[src/rtl/dmem_lsu_pkg.sv]
// Shared types and constants for the data-memory load/store unit.
// Also holds the request legality helpers used by dmem_lsu.
package dmem_lsu_pkg;

    typedef enum logic [1:0] {
        IDLE  = 2'd0,
        READ  = 2'd1,
        WRITE = 2'd2,
        RESP  = 2'd3
    } state_e;

    localparam logic [2:0] F3_B  = 3'b000;
    localparam logic [2:0] F3_H  = 3'b001;
    localparam logic [2:0] F3_W  = 3'b010;
    localparam logic [2:0] F3_BU = 3'b100;
    localparam logic [2:0] F3_HU = 3'b101;

    // Unsigned sizes only make sense for loads.
    function automatic logic f3_illegal(input logic [2:0] f3, input logic we);
        return (f3 == 3'b011) || (f3 == 3'b110) || (f3 == 3'b111) || (f3[2] && we);
    endfunction

    function automatic logic f3_misaligned(input logic [2:0] f3, input logic [1:0] off);
        return (((f3 == F3_H) || (f3 == F3_HU)) && off[0]) || ((f3 == F3_W) && (off != 2'b00));
    endfunction

endpackage

[src/rtl/dmem_lsu_align.sv]
// Lane extraction with sign/zero extension for loads, and byte/halfword
// merge into a previously read word for sub-word stores.
module dmem_lsu_align
    import dmem_lsu_pkg::*;
(
    input  logic [2:0]  funct3_i,
    input  logic [1:0]  off_i,
    input  logic [31:0] word_i,
    input  logic [31:0] wdata_i,
    output logic [31:0] load_o,
    output logic [31:0] merge_o
);

    logic [7:0]  byte_sel;
    logic [15:0] half_sel;

    // Halfword lane follows addr[1] only; addr[0] is ignored by design.
    always_comb begin
        byte_sel = word_i[{off_i, 3'b000} +: 8];
        half_sel = off_i[1] ? word_i[31:16] : word_i[15:0];

        case (funct3_i)
            F3_B:    load_o = {{24{byte_sel[7]}}, byte_sel};
            F3_BU:   load_o = {24'd0, byte_sel};
            F3_H:    load_o = {{16{half_sel[15]}}, half_sel};
            F3_HU:   load_o = {16'd0, half_sel};
            default: load_o = word_i;
        endcase

        merge_o = word_i;
        case (funct3_i)
            F3_B: merge_o[{off_i, 3'b000} +: 8] = wdata_i[7:0];
            F3_H: begin
                if (off_i[1]) merge_o[31:16] = wdata_i[15:0];
                else          merge_o[15:0]  = wdata_i[15:0];
            end
            default: merge_o = wdata_i;
        endcase
    end

endmodule

[src/rtl/dmem_lsu.sv]
// Load/store unit between a core request port and a single-cycle data memory.
// Define DMEM_LSU_MISALIGN_TRAP_EN to report misaligned h/hu/w as errors.
module dmem_lsu
    import dmem_lsu_pkg::*;
(
    input  logic        clk,
    input  logic        rst,
    input  logic        req_valid,
    output logic        req_ready,
    input  logic        req_we,
    input  logic [2:0]  req_funct3,
    input  logic [31:0] req_addr,
    input  logic [31:0] req_wdata,
    output logic        rsp_valid,
    output logic [31:0] rsp_rdata,
    output logic        rsp_err,
    output logic [31:0] mem_A,
    output logic [31:0] mem_WD,
    output logic        mem_WE,
    input  logic [31:0] mem_RD
);

    state_e      state_q;
    logic        we_q;
    logic [2:0]  f3_q;
    logic [31:0] addr_q;
    logic [31:0] wdata_q;
    logic [31:0] rdword_q;
    logic        rsp_valid_q;
    logic        rsp_err_q;
    logic [31:0] rsp_rdata_q;

    logic        bad_req_d;
    logic [31:0] align_word_d;
    logic [31:0] load_data;
    logic [31:0] merge_data;

    always_comb begin
        bad_req_d = f3_illegal(req_funct3, req_we);
`ifdef DMEM_LSU_MISALIGN_TRAP_EN
        bad_req_d = bad_req_d || f3_misaligned(req_funct3, req_addr[1:0]);
`else
        bad_req_d = bad_req_d;
`endif
    end

    // Live memory data during READ, captured word afterwards for the store merge.
    assign align_word_d = (state_q == READ) ? mem_RD : rdword_q;

    dmem_lsu_align u_align (
        .funct3_i (f3_q),
        .off_i    (addr_q[1:0]),
        .word_i   (align_word_d),
        .wdata_i  (wdata_q),
        .load_o   (load_data),
        .merge_o  (merge_data)
    );

    always_ff @(posedge clk) begin
        if (rst) begin
            state_q     <= IDLE;
            we_q        <= 1'b0;
            f3_q        <= 3'd0;
            addr_q      <= 32'd0;
            wdata_q     <= 32'd0;
            rdword_q    <= 32'd0;
            rsp_valid_q <= 1'b0;
            rsp_err_q   <= 1'b0;
            rsp_rdata_q <= 32'd0;
        end else begin
            case (state_q)
                IDLE: begin
                    if (req_valid) begin
                        we_q    <= req_we;
                        f3_q    <= req_funct3;
                        addr_q  <= req_addr;
                        wdata_q <= req_wdata;
                        if (bad_req_d) begin
                            state_q     <= RESP;
                            rsp_valid_q <= 1'b1;
                            rsp_err_q   <= 1'b1;
                        end else if (req_we && (req_funct3 == F3_W)) begin
                            state_q <= WRITE;
                        end else begin
                            state_q <= READ;
                        end
                    end
                end
                READ: begin
                    rdword_q <= mem_RD;
                    if (we_q) begin
                        state_q <= WRITE;
                    end else begin
                        state_q     <= RESP;
                        rsp_valid_q <= 1'b1;
                        rsp_rdata_q <= load_data;
                    end
                end
                WRITE: begin
                    state_q     <= RESP;
                    rsp_valid_q <= 1'b1;
                end
                default: begin
                    state_q     <= IDLE;
                    rsp_valid_q <= 1'b0;
                    rsp_err_q   <= 1'b0;
                    rsp_rdata_q <= 32'd0;
                end
            endcase
        end
    end

    assign req_ready = (state_q == IDLE);
    assign rsp_valid = rsp_valid_q;
    assign rsp_err   = rsp_err_q;
    assign rsp_rdata = rsp_rdata_q;

    // Reset in the WRITE cycle must not reach the memory.
    assign mem_A  = ((state_q == READ) || (state_q == WRITE)) ? {addr_q[31:2], 2'b00} : 32'd0;
    assign mem_WD = (state_q == WRITE) ? merge_data : 32'd0;
    assign mem_WE = (state_q == WRITE) && !rst;

endmodule
[config.mk]
export PLATFORM = asap7
export DESIGN_NAME = dmem_lsu
export DESIGN_NICKNAME = d
export VERILOG_FILES = /design/src/rtl/dmem_lsu_pkg.sv /design/src/rtl/dmem_lsu_align.sv /design/src/rtl/dmem_lsu.sv
export SDC_FILE = /design/constraint.sdc
export NUM_CORES = 1
export LEC_CHECK = 0
export BUFFER_PORTS_ARGS = -buffer_cell BUFx2_ASAP7_75t_R
export CORE_MARGIN = 1.5
export CORE_UTILIZATION = 50
export CORNER = BC
export DETAILED_ROUTE_END_ITERATION = 10
export PLACE_DENSITY = 0.79
export SYNTH_ARGS = -nofsm -noshare
export SYNTH_HDL_FRONTEND = slang
export SYNTH_SLANG_ARGS = --single-unit
[constraint.sdc]
# times in ps, capacitances in fF
create_clock -name clk -period 181 [get_ports clk]
set_input_delay 0 -clock clk [delete_from_list [all_inputs] [get_ports clk]]
set_output_delay 0 -clock clk [all_outputs]
set_load 1 [all_outputs]
Word-level counts from Yosys, hierarchy flattened
Index checks and enable logic that the tools add are counted.

word-level totals
  bits of input ports = 103
  flip-flop bits (word level) = 136

cells by class
  bitwise operators = 2
  eq/ne operators = 12
  reduce and logical (&&, ||, !) cells = 16
  shifts and indexed selects = 3
  add/subtract/negate cells = 1
  multiplexer cells = 21

operators with widths
  kind                    number
  $mux 32                 4
  $pmux 32 s2             2
  $pmux 32 s4             1
  $mux 16                 3
  $bwmux 32               1
  $shift 8x7->32 const A  1
  $shiftx 32x6->8         1
  $shiftx 8x7->32         1
  $eq 3x3->1 const B      4
  $neg 5->7               1
  $eq 3x2->1 const B      2
  $mux 2                  3
  $pmux 2 s3              1
  $reduce_and 3->1        2
  $logic_or 1x1->1        4
  $mux 1                  4
  $ne 2x2->1 const B      2
  $reduce_and 2->1        2
  $reduce_or 2->1         2
  $eq 3x1->1 const B      1
  $logic_and 1x1->1       3
  $logic_not 3->1         1
  $pmux 1 s3              1
  $eq 2x1->1 const B      1
  6 further kinds         7

Longest topological paths before layout
Gate-level depths: netlist of run 1.

  depth in word-level cells = 7
  mapped depth = 8

By module
From an unflattened synthesis of run 1, not the netlist that was laid out.

unflattened totals
  cell total of the unflattened synthesis = 891
  area, all modules = 109.102 um^2

modules (own cells, without submodules)
  module          instances  area each (um^2)  cells each
  dmem_lsu        1          87.801            691
  dmem_lsu_align  1          21.301            200

Worst setup path before layout of run 1
Ideal clock, no wire load.

  kind = reg-to-reg
  start point = register state_q[1]
  end point = register rsp_rdata_q[12] (netlist: rsp_rdata[12])
  clock period less this slack = 205.2 ps
  stages on the path, launching flop included = 8
  arrival = 195.1 ps
  library setup time = 10.1 ps
  data required time = 170.9 ps
  setup slack = -24.2 ps
  path buffers = 2
  cell sequence = DFFHQNx1 INVx3 BUFx6f OR3x2 AO33x2 OA21x2 BUFx6f OA211x2

on the way
  cells in the longest elaborated chain, start to end = 6
  elaborated cells on any way between the ends = 13
  those cells by class = eq/ne: 3; shift: 1; mux: 5; bitwise: 1; reduce/logical: 3

ends and longest elaborated chain
  element                                            line                                        text
  start, declared                                    dmem_lsu.sv:23                              state_e state_q;
  start signal, assigned                             dmem_lsu.sv:61                              state_q <= IDLE;
  start signal, assigned                             dmem_lsu.sv:79                              state_q <= RESP;
  start signal, assigned                             dmem_lsu.sv:83                              state_q <= WRITE;
  $eq 2x1->1                                         dmem_lsu.sv:48, dmem_lsu.sv:71
  $mux 32                                            -
  $shiftx 32x6->8 / $mux 16 (equally long branches)  dmem_lsu_align.sv:19, dmem_lsu_align.sv:20
  $pmux 32 s4                                        dmem_lsu_align.sv:22                        case (funct3_i)
  $mux 32                                            dmem_lsu.sv:91                              if (we_q) begin
  $pmux 32 s2                                        dmem_lsu.sv:71                              case (state_q)
  end signal, assigned                               dmem_lsu.sv:96                              rsp_rdata_q <= load_data;
  end, declared                                      dmem_lsu.sv:31                              logic [31:0] rsp_rdata_q;

Parallel ways exist; a longest one is shown, timed or not. The select of a mux whose other input is x is not followed.
A chain may end at the register's enable or synchronous reset.

Worst setup path after layout of run 1
  start point = register state_q[1]
  end point = output port mem_WD[30]

on the way
  cells in the longest elaborated chain, start to end = 5
  elaborated cells on any way between the ends = 7
  those cells by class = eq/ne: 2; mux: 5

ends and longest elaborated chain
  element                                      line                                        text
  $eq 2x1->1                                   dmem_lsu.sv:48                              assign align_word_d = (state_q == READ) ? mem_RD : rdword_q;
  $mux 32                                      -
  $mux 16 / $bwmux 32 (equally long branches)  dmem_lsu_align.sv:34, dmem_lsu_align.sv:32
  $pmux 32 s2                                  dmem_lsu_align.sv:31                        case (funct3_i)
  $mux 32 *                                    dmem_lsu.sv:120                             assign mem_WD = (state_q == WRITE) ? merge_data : 32'd0;
  end, declared                                dmem_lsu.sv:18                              output logic [31:0] mem_WD,

Every way passes the cells marked *; elsewhere a longest branch is shown, timed or not.

==> results of run 1 <==
synthesized netlist by cell type:
| library cell | instances | area [µm²] |
|---|---|---|
| DFFHQNx1 | 136 | 39.7 |
| OA211x2 | 101 | 11.8 |
| AO21x1 | 74 | 6.47 |
| INVx1 | 70 | 3.06 |
| NAND2x1 | 70 | 6.12 |
| BUFx2 | 62 | 4.52 |
| NOR2x1 | 57 | 4.99 |
| AND2x2 | 48 | 4.20 |
| OA21x2 | 48 | 4.90 |
| AND3x1 | 43 | 3.76 |
| AO32x1 | 31 | 3.62 |
| OR3x1 | 30 | 2.62 |
| OA31x2 | 24 | 5.25 |
| OAI21x1 | 20 | 2.33 |
| BUFx3 | 17 | 1.49 |
| AOI21x1 | 12 | 1.40 |
| AO221x1 | 8 | 1.17 |
| AO222x2 | 8 | 1.40 |
| OA222x2 | 6 | 1.05 |
| OR2x2 | 5 | 0.437 |
| BUFx6f | 3 | 0.437 |
| AO22x1 | 2 | 0.262 |
| AO33x2 | 2 | 0.292 |
| AND2x4 | 1 | 0.146 |
| AOI22x1 | 1 | 0.146 |
| BUFx4f | 1 | 0.117 |
| INVx3 | 1 | 0.0729 |
| OR3x2 | 1 | 0.102 |
| OR4x1 | 1 | 0.102 |
| TIELOx1 | 1 | 0.0437 |
power groups by stage:
stage,combinational [µW],clock (µW),sequential (µW)
6_report,2400,1470,1480
5_1_grt,2420,1490,1490
4_1_cts,2020,1440,1470
3_5_place_dp,1700,0,1500
3_3_place_gp,1690,0,1500
2_1_floorplan,1260,0,1490
critical path: cells and delay by family, from the launching register on:
family | cells | cell delay [ps]
buffers and inverters | 3 | 48
DFF | 1 | 52
AOI/OAI and AO/OA | 2 | 43
and+or+nand+nor | 2 | 44
layout make-up:
type	instances	area (µm²)
Multi-Input combinational cell	594	63.8
Timing Repair Buffer	724	61.8
Sequential cell	136	39.7
Fill cell	628	38.5
Clock buffer	22	5.35
Inverter	71	3.18
Tap cell	108	3.15
Clock inverter	10	1.68
Tie cell	2	0.0875
Timing Repair inverter	1	0.0583
cells in the final DEF (no fill, tap or decap), types with 5 or more instances in the layout:
master,n
AO21x1,70
OA211x2,101
AO32x1,31
AND3x1,43
OAI21x1,20
AND2x2,40
BUFx12f,15
OA31x2,24
NOR2x1,57
OR3x1,28
AO221x1,8
BUFx10,16
INVx1,68
OA222x2,6
AOI21x1,12
OR2x2,5
NAND2x1,60
BUFx2,523
AO222x2,8
BUFx4f,6
AND2x4,10
OA21x2,48
BUFx6f,56
NAND2x2,10
BUFx3,122
DFFHQNx1,134
how the worst min path moves through the flow:
stage | to | slack, ps | depth (start not counted)
after CTS | addr_q[10]$_SDFFE_PP0P_ | -21 | 4
after detailed placement | addr_q[14]$_SDFFE_PP0P_ | 23 | 2
after global routing | rdword_q[23]$_SDFF_PP0_ | 2 | 5
after floorplan | addr_q[0]$_SDFFE_PP0P_ | 11 | 1
after global placement | addr_q[25]$_SDFFE_PP0P_ | 22 | 2
final | rdword_q[23]$_SDFF_PP0_ | 2 | 5
kinds of logic (layout without fill, tap and decap cells):
| logic type | count (synthesis) | after routing | share of synthesized area |
|---|---|---|---|
| and+or+nand+nor | 256 | 257 | 0.201 |
| buffers and inverters | 154 | 828 | 0.0866 |
| AOI/OAI and AO/OA | 337 | 337 | 0.358 |
| other | 1 | 2 | 0.000391 |
| DFF | 136 | 136 | 0.354 |
sequential cells by signal, indices dropped and copies added (netlist names):
signal / cells
rsp_rdata: 32
rsp_valid: 1
state_q: 2
rsp_err: 1
f3_q: 3
rdword_q: 32
we_q: 1
wdata_q: 32
addr_q: 32
routing by layer:
metal	track usage	share of wire
M2	0.295	0.25
M3	0.304	0.50
M4	0.0555	0.17
M7	0	0.0029
M5	0.0483	0.080
M6	0	0.0013
stage by stage:
stage / cell area [µm²] / setup slack (ps) / std cells
global route: 179 / -77.2 / 1668
finish: 179 / -74.8 / 1668
detailed placement: 134 / -13.5 / 1211
CTS: 166 / -66.5 / 1544
global placement: 134 / -11.2 / 1211
floorplan: 112 / -21.2 / 885
what timing repair did:
item                                    in CTS  in global routing
resized for setup                           84                 63
pin swaps                                   56                 18
cloned                                      11                 16
hold buffers                               258                 90
endpoints found under the setup margin      95                167
setup buffers                               32                 18
hold endpoints to repair                   120                 47
==> qor.yml, run 1 <==
drt:
  drc: 0
  wl_m4_um: 880
  m3_length_um: 2590
  wire_per_inst_um: 3.13
  vias: 13800
  ant_nets: 0
  first_pass_iters: 4
  routed_wl_um: 5230
  vias_per_cell: 8.29
  wl_m2_um: 1310
  drt-initial-drc-count: 367
setup_path:
  worstSetupEndpoint: "mem_WD[30]"
  critPathKind: "reg -> out"
  critPathMaxStageDelay_ps: 52
  ff2ff_setup_slack_ps: -59
  r2r-start: "state_q[1]$_SDFFE_PP0P_"
  reg2reg_depth: 11
  crit_path_start: "state_q[1]$_SDFFE_PP0P_"
  cp.required_ps: 181
  critPathSlowestCell: "DFFHQNx2"
  endpoint_kind: "output pin"
  critPathArrivalTime_ps: 256
  crit_path_max_fanout: 7
  startpoint_type: "flop"
  r2r-end: "addr_q[2]$_SDFFE_PP0P_"
  cp_cell_sequence: "INVx4 -> BUFx3 -> OR3x1 -> AND2x2 -> OA211x2 -> OA21x2 -> BUFx2"
clock_network:
  clock_sinks: 136
  cts_tree: "built"
  clock_latency_ps: 64
  numCtsBuffers: 17
  htree_levels: 4
  clk_pin_slew_ps: 13
  clk_path_buf_depth: 2
  cts-root-buf: "BUFx4"
floorplan:
  core_region_area_um2: 217
  die_h_um: 18.0
  dieArea_um2: 323
  die_w_um: 18.0
  fp-row-count: 54
  initial_core_util: 0.515
  pin_count: 203
placement:
  gp_congestion: 0.609
  port_buffers: 200
  hpwl_um: 2530
power:
  power_density_nw_per_um2: 30000
  p_sw_uw: 1830
  power_uw: 5360
  sw_frac_of_total: 0.341
  ir_drop_uv: 10600
  comb_power_share: 0.448
  p_int_uw: 3530
  p_leak_uw: 0.126
  clkPwrFrac: 0.275
  p_seq_frac: 0.277
status:
  violations: "setup timing"
  status: "finished with violations"
sta:
  worst_pin_slew_ps: 87.0
  whs_ps: 2.30
  maxSlewViolCount: 0
  finClkSkew_ps: 4.06
  hold_violations: 0
  worst_slack_ps: -74.8
  setup_viol: 168
  relSlewSlack: 0.728
  rsz0062_at_grt: "yes"
  fin_crit_ps: 256
  tns_ps: -8824
  fin_crit_sh: 1.41
  fmax_mhz: 3910
global_route:
  grt_pass1_vias: 10700
  groute.usage.overall: 0.145
  grt_start_max_net_pins: 59
  grt.overflow.total: 0
  grt_first_pass_wirelength_um: 5900
yosys:
  netlist_area_um2: 112
  ys_seq_area_frac: 0.354
  yosysWarnings: 1
  synth_area_per_cell_um2: 0.127
  synth_seq_cells: 136
  yosysUniqueCellTypes: 30
  netlist_instances: 884
final_layout:
  diodes: 0
  finalNetCount: 1650
  final_util: 0.823
  drive_gt1_frac: 0.656
  area_growth_pct: 59.8
run:
  max_cap_violations: 0
min_path:
  hold_class: "in -> reg"
  holdCritStartpoint: "mem_RD[23]"
No activity file was read; power rests on OpenSTA's default activity.
==> run 2, diff against run 1 <==
==> constraint.sdc (replaced) <==
# times in ps, capacitances in fF
create_clock -name clk -period 230 [get_ports clk]
set_input_delay 0 -clock clk [delete_from_list [all_inputs] [get_ports clk]]
set_output_delay 0 -clock clk [all_outputs]
set_load 1 [all_outputs]
==> run 2 against run 1 <==
- the flow still finishes with violations (setup timing)
- register-to-register slack improved by 53 ps
- cell count decreased by 3.9%
- first-iteration DRC count shrank 0.54%
- clock power is 31% lower
- largest power group unchanged
==> qor.yml, run 2 (synthesis gave the netlist of run 1 again) <==
status:
  status: "finished with violations"
  violations: "setup timing"
sta:
  relSlewSlack: 0.697
  rsz0062_at_grt: "yes"
  finClkSkew_ps: 5.88
  setup_viol: 73
  fin_crit_ps: 254
  hold_violations: 0
  fin_crit_sh: 1.10
  worst_pin_slew_ps: 96.8
  maxSlewViolCount: 0
  fmax_mhz: 3940
  worst_slack_ps: -24.0
floorplan:
  initial_core_util: 0.515
  core_region_area_um2: 217
  dieArea_um2: 323
  pin_count: 203
  fp-row-count: 54
  die_w_um: 18.0
  die_h_um: 18.0
drt:
  wire_per_inst_um: 2.77
  drt-initial-drc-count: 365
  first_pass_iters: 4
  vias_per_cell: 7.88
  ant_nets: 0
  routed_wl_um: 4440
  vias: 12600
  drc: 0
clock_network:
  clock_latency_ps: 65
  clock_sinks: 136
  clk_pin_slew_ps: 17
  cts-root-buf: "BUFx4"
  cts_tree: "built"
  htree_levels: 4
  clk_path_buf_depth: 2
  numCtsBuffers: 17
setup_path:
  critPathKind: "reg -> out"
  crit_path_start: "state_q[1]$_SDFFE_PP0P_"
  endpoint_kind: "output pin"
  crit_path_max_fanout: 22
  r2r-start: "state_q[0]$_SDFFE_PP0P_"
  critPathArrivalTime_ps: 254
  startpoint_type: "flop"
  cp.required_ps: 230
final_layout:
  area_growth_pct: 50.6
  diodes: 0
  final_util: 0.776
  drive_gt1_frac: 0.641
  layout_common_cells: "BUFx2 (533), DFFHQNx1 (132), OA211x2 (101)"
  finalNetCount: 1585
  final_common_cell: "BUFx2"
global_route:
  grt_start_max_net_pins: 50
  groute.usage.overall: 0.133
  grt.overflow.total: 0
  grt_pass1_vias: 10000
  grt_first_pass_wirelength_um: 5450
min_path:
  holdCritStartpoint: "req_wdata[30]"
  hold_class: "in -> reg"
power:
  p_int_uw: 2500
  sw_frac_of_total: 0.350
  power_uw: 3840
  p_leak_uw: 0.115
  comb_power_share: 0.431
  ir_drop_uv: 8920
  p_seq_frac: 0.303
  clkPwrFrac: 0.266
  power_density_nw_per_um2: 22800
  p_sw_uw: 1350
run:
  max_cap_violations: 0
placement:
  port_buffers: 200
  gp_congestion: 0.589
  hpwl_um: 2400
-- run 2: through the flow --
stage / area [µm²] / hold slack, ps / std cells / worst slack, ps / setup TNS (ps)
floorplan: 112 / 11.1 / 885 / 24.8 / 0
CTS: 156 / -26.2 / 1461 / -14.6 / -498
finish: 169 / 3.07 / 1603 / -24.0 / -945
detailed placement: 127 / 22.5 / 1148 / 12.9 / 0
global placement: 127 / 22.4 / 1148 / 17.1 / 0
global route: 169 / 0.507 / 1603 / -27.8 / -1221
-- run 2: critical path: stages, from the launching register on --
cell      delay, ps
DFFHQNx1         45
BUFx5            32
NAND2x2          24
AND2x2           23
BUFx3            27
NOR2x1           14
BUFx2            17
-- run 2: layer usage --
layer | GRT usage | wire [µm] | up-vias | part of all wire
M5 | 0.0394 | 310 | 6 | 0.070
M2 | 0.281 | 1210 | 6294 | 0.27
M3 | 0.280 | 2170 | 1632 | 0.49
M7 | 0 | 4 | - | 0.00090
M1 | - | - | 4371 | -
M4 | 0.0467 | 744 | 319 | 0.17
M6 | 0 | 2 | 2 | 0.00045
-- run 2: power by group through the flow --
| stage | clock, µW | sequential, µW | combinational [µW] |
|---|---|---|---|
| after floorplan | 0 | 1170 | 988 |
| after global placement | 0 | 1180 | 1190 |
| after detailed placement | 0 | 1180 | 1190 |
| after CTS | 1000 | 1160 | 1450 |
| after global routing | 1040 | 1170 | 1680 |
| final | 1020 | 1170 | 1660 |
-- run 2: worst paths after layout --
| check | to | slack [ps] | cells past startpoint |
|---|---|---|---|
| worst min register to register | rsp_err$_SDFFE_PP0P_ | 48 | 2 |
| worst min-delay path | wdata_q[30]$_SDFFE_PP0P_ | 3 | 6 |
| worst max-delay path | mem_A[31] | -24 | 6 |
| worst max register to register | addr_q[17]$_SDFFE_PP0P_ | -6 | 8 |
-- run 2: timing repair --
action	4_1_cts	5_1_grt
pin swaps	29	39
gates resized for setup	65	34
setup buffers	31	30
endpoints found under the hold margin	124	98
hold buffers	244	111
endpoints found under the setup margin	62	86
gates cloned	7	4
-- run 2: cell type report --
type	count	area, µm²
inverter	71	3.25
clock inverter	13	1.72
sequential	136	39.7
timing repair buffer	659	52.5
fill	753	48.7
multi-input combinational	595	63.9
clock buffer	19	4.24
tap	108	3.15
tie	2	0.0875
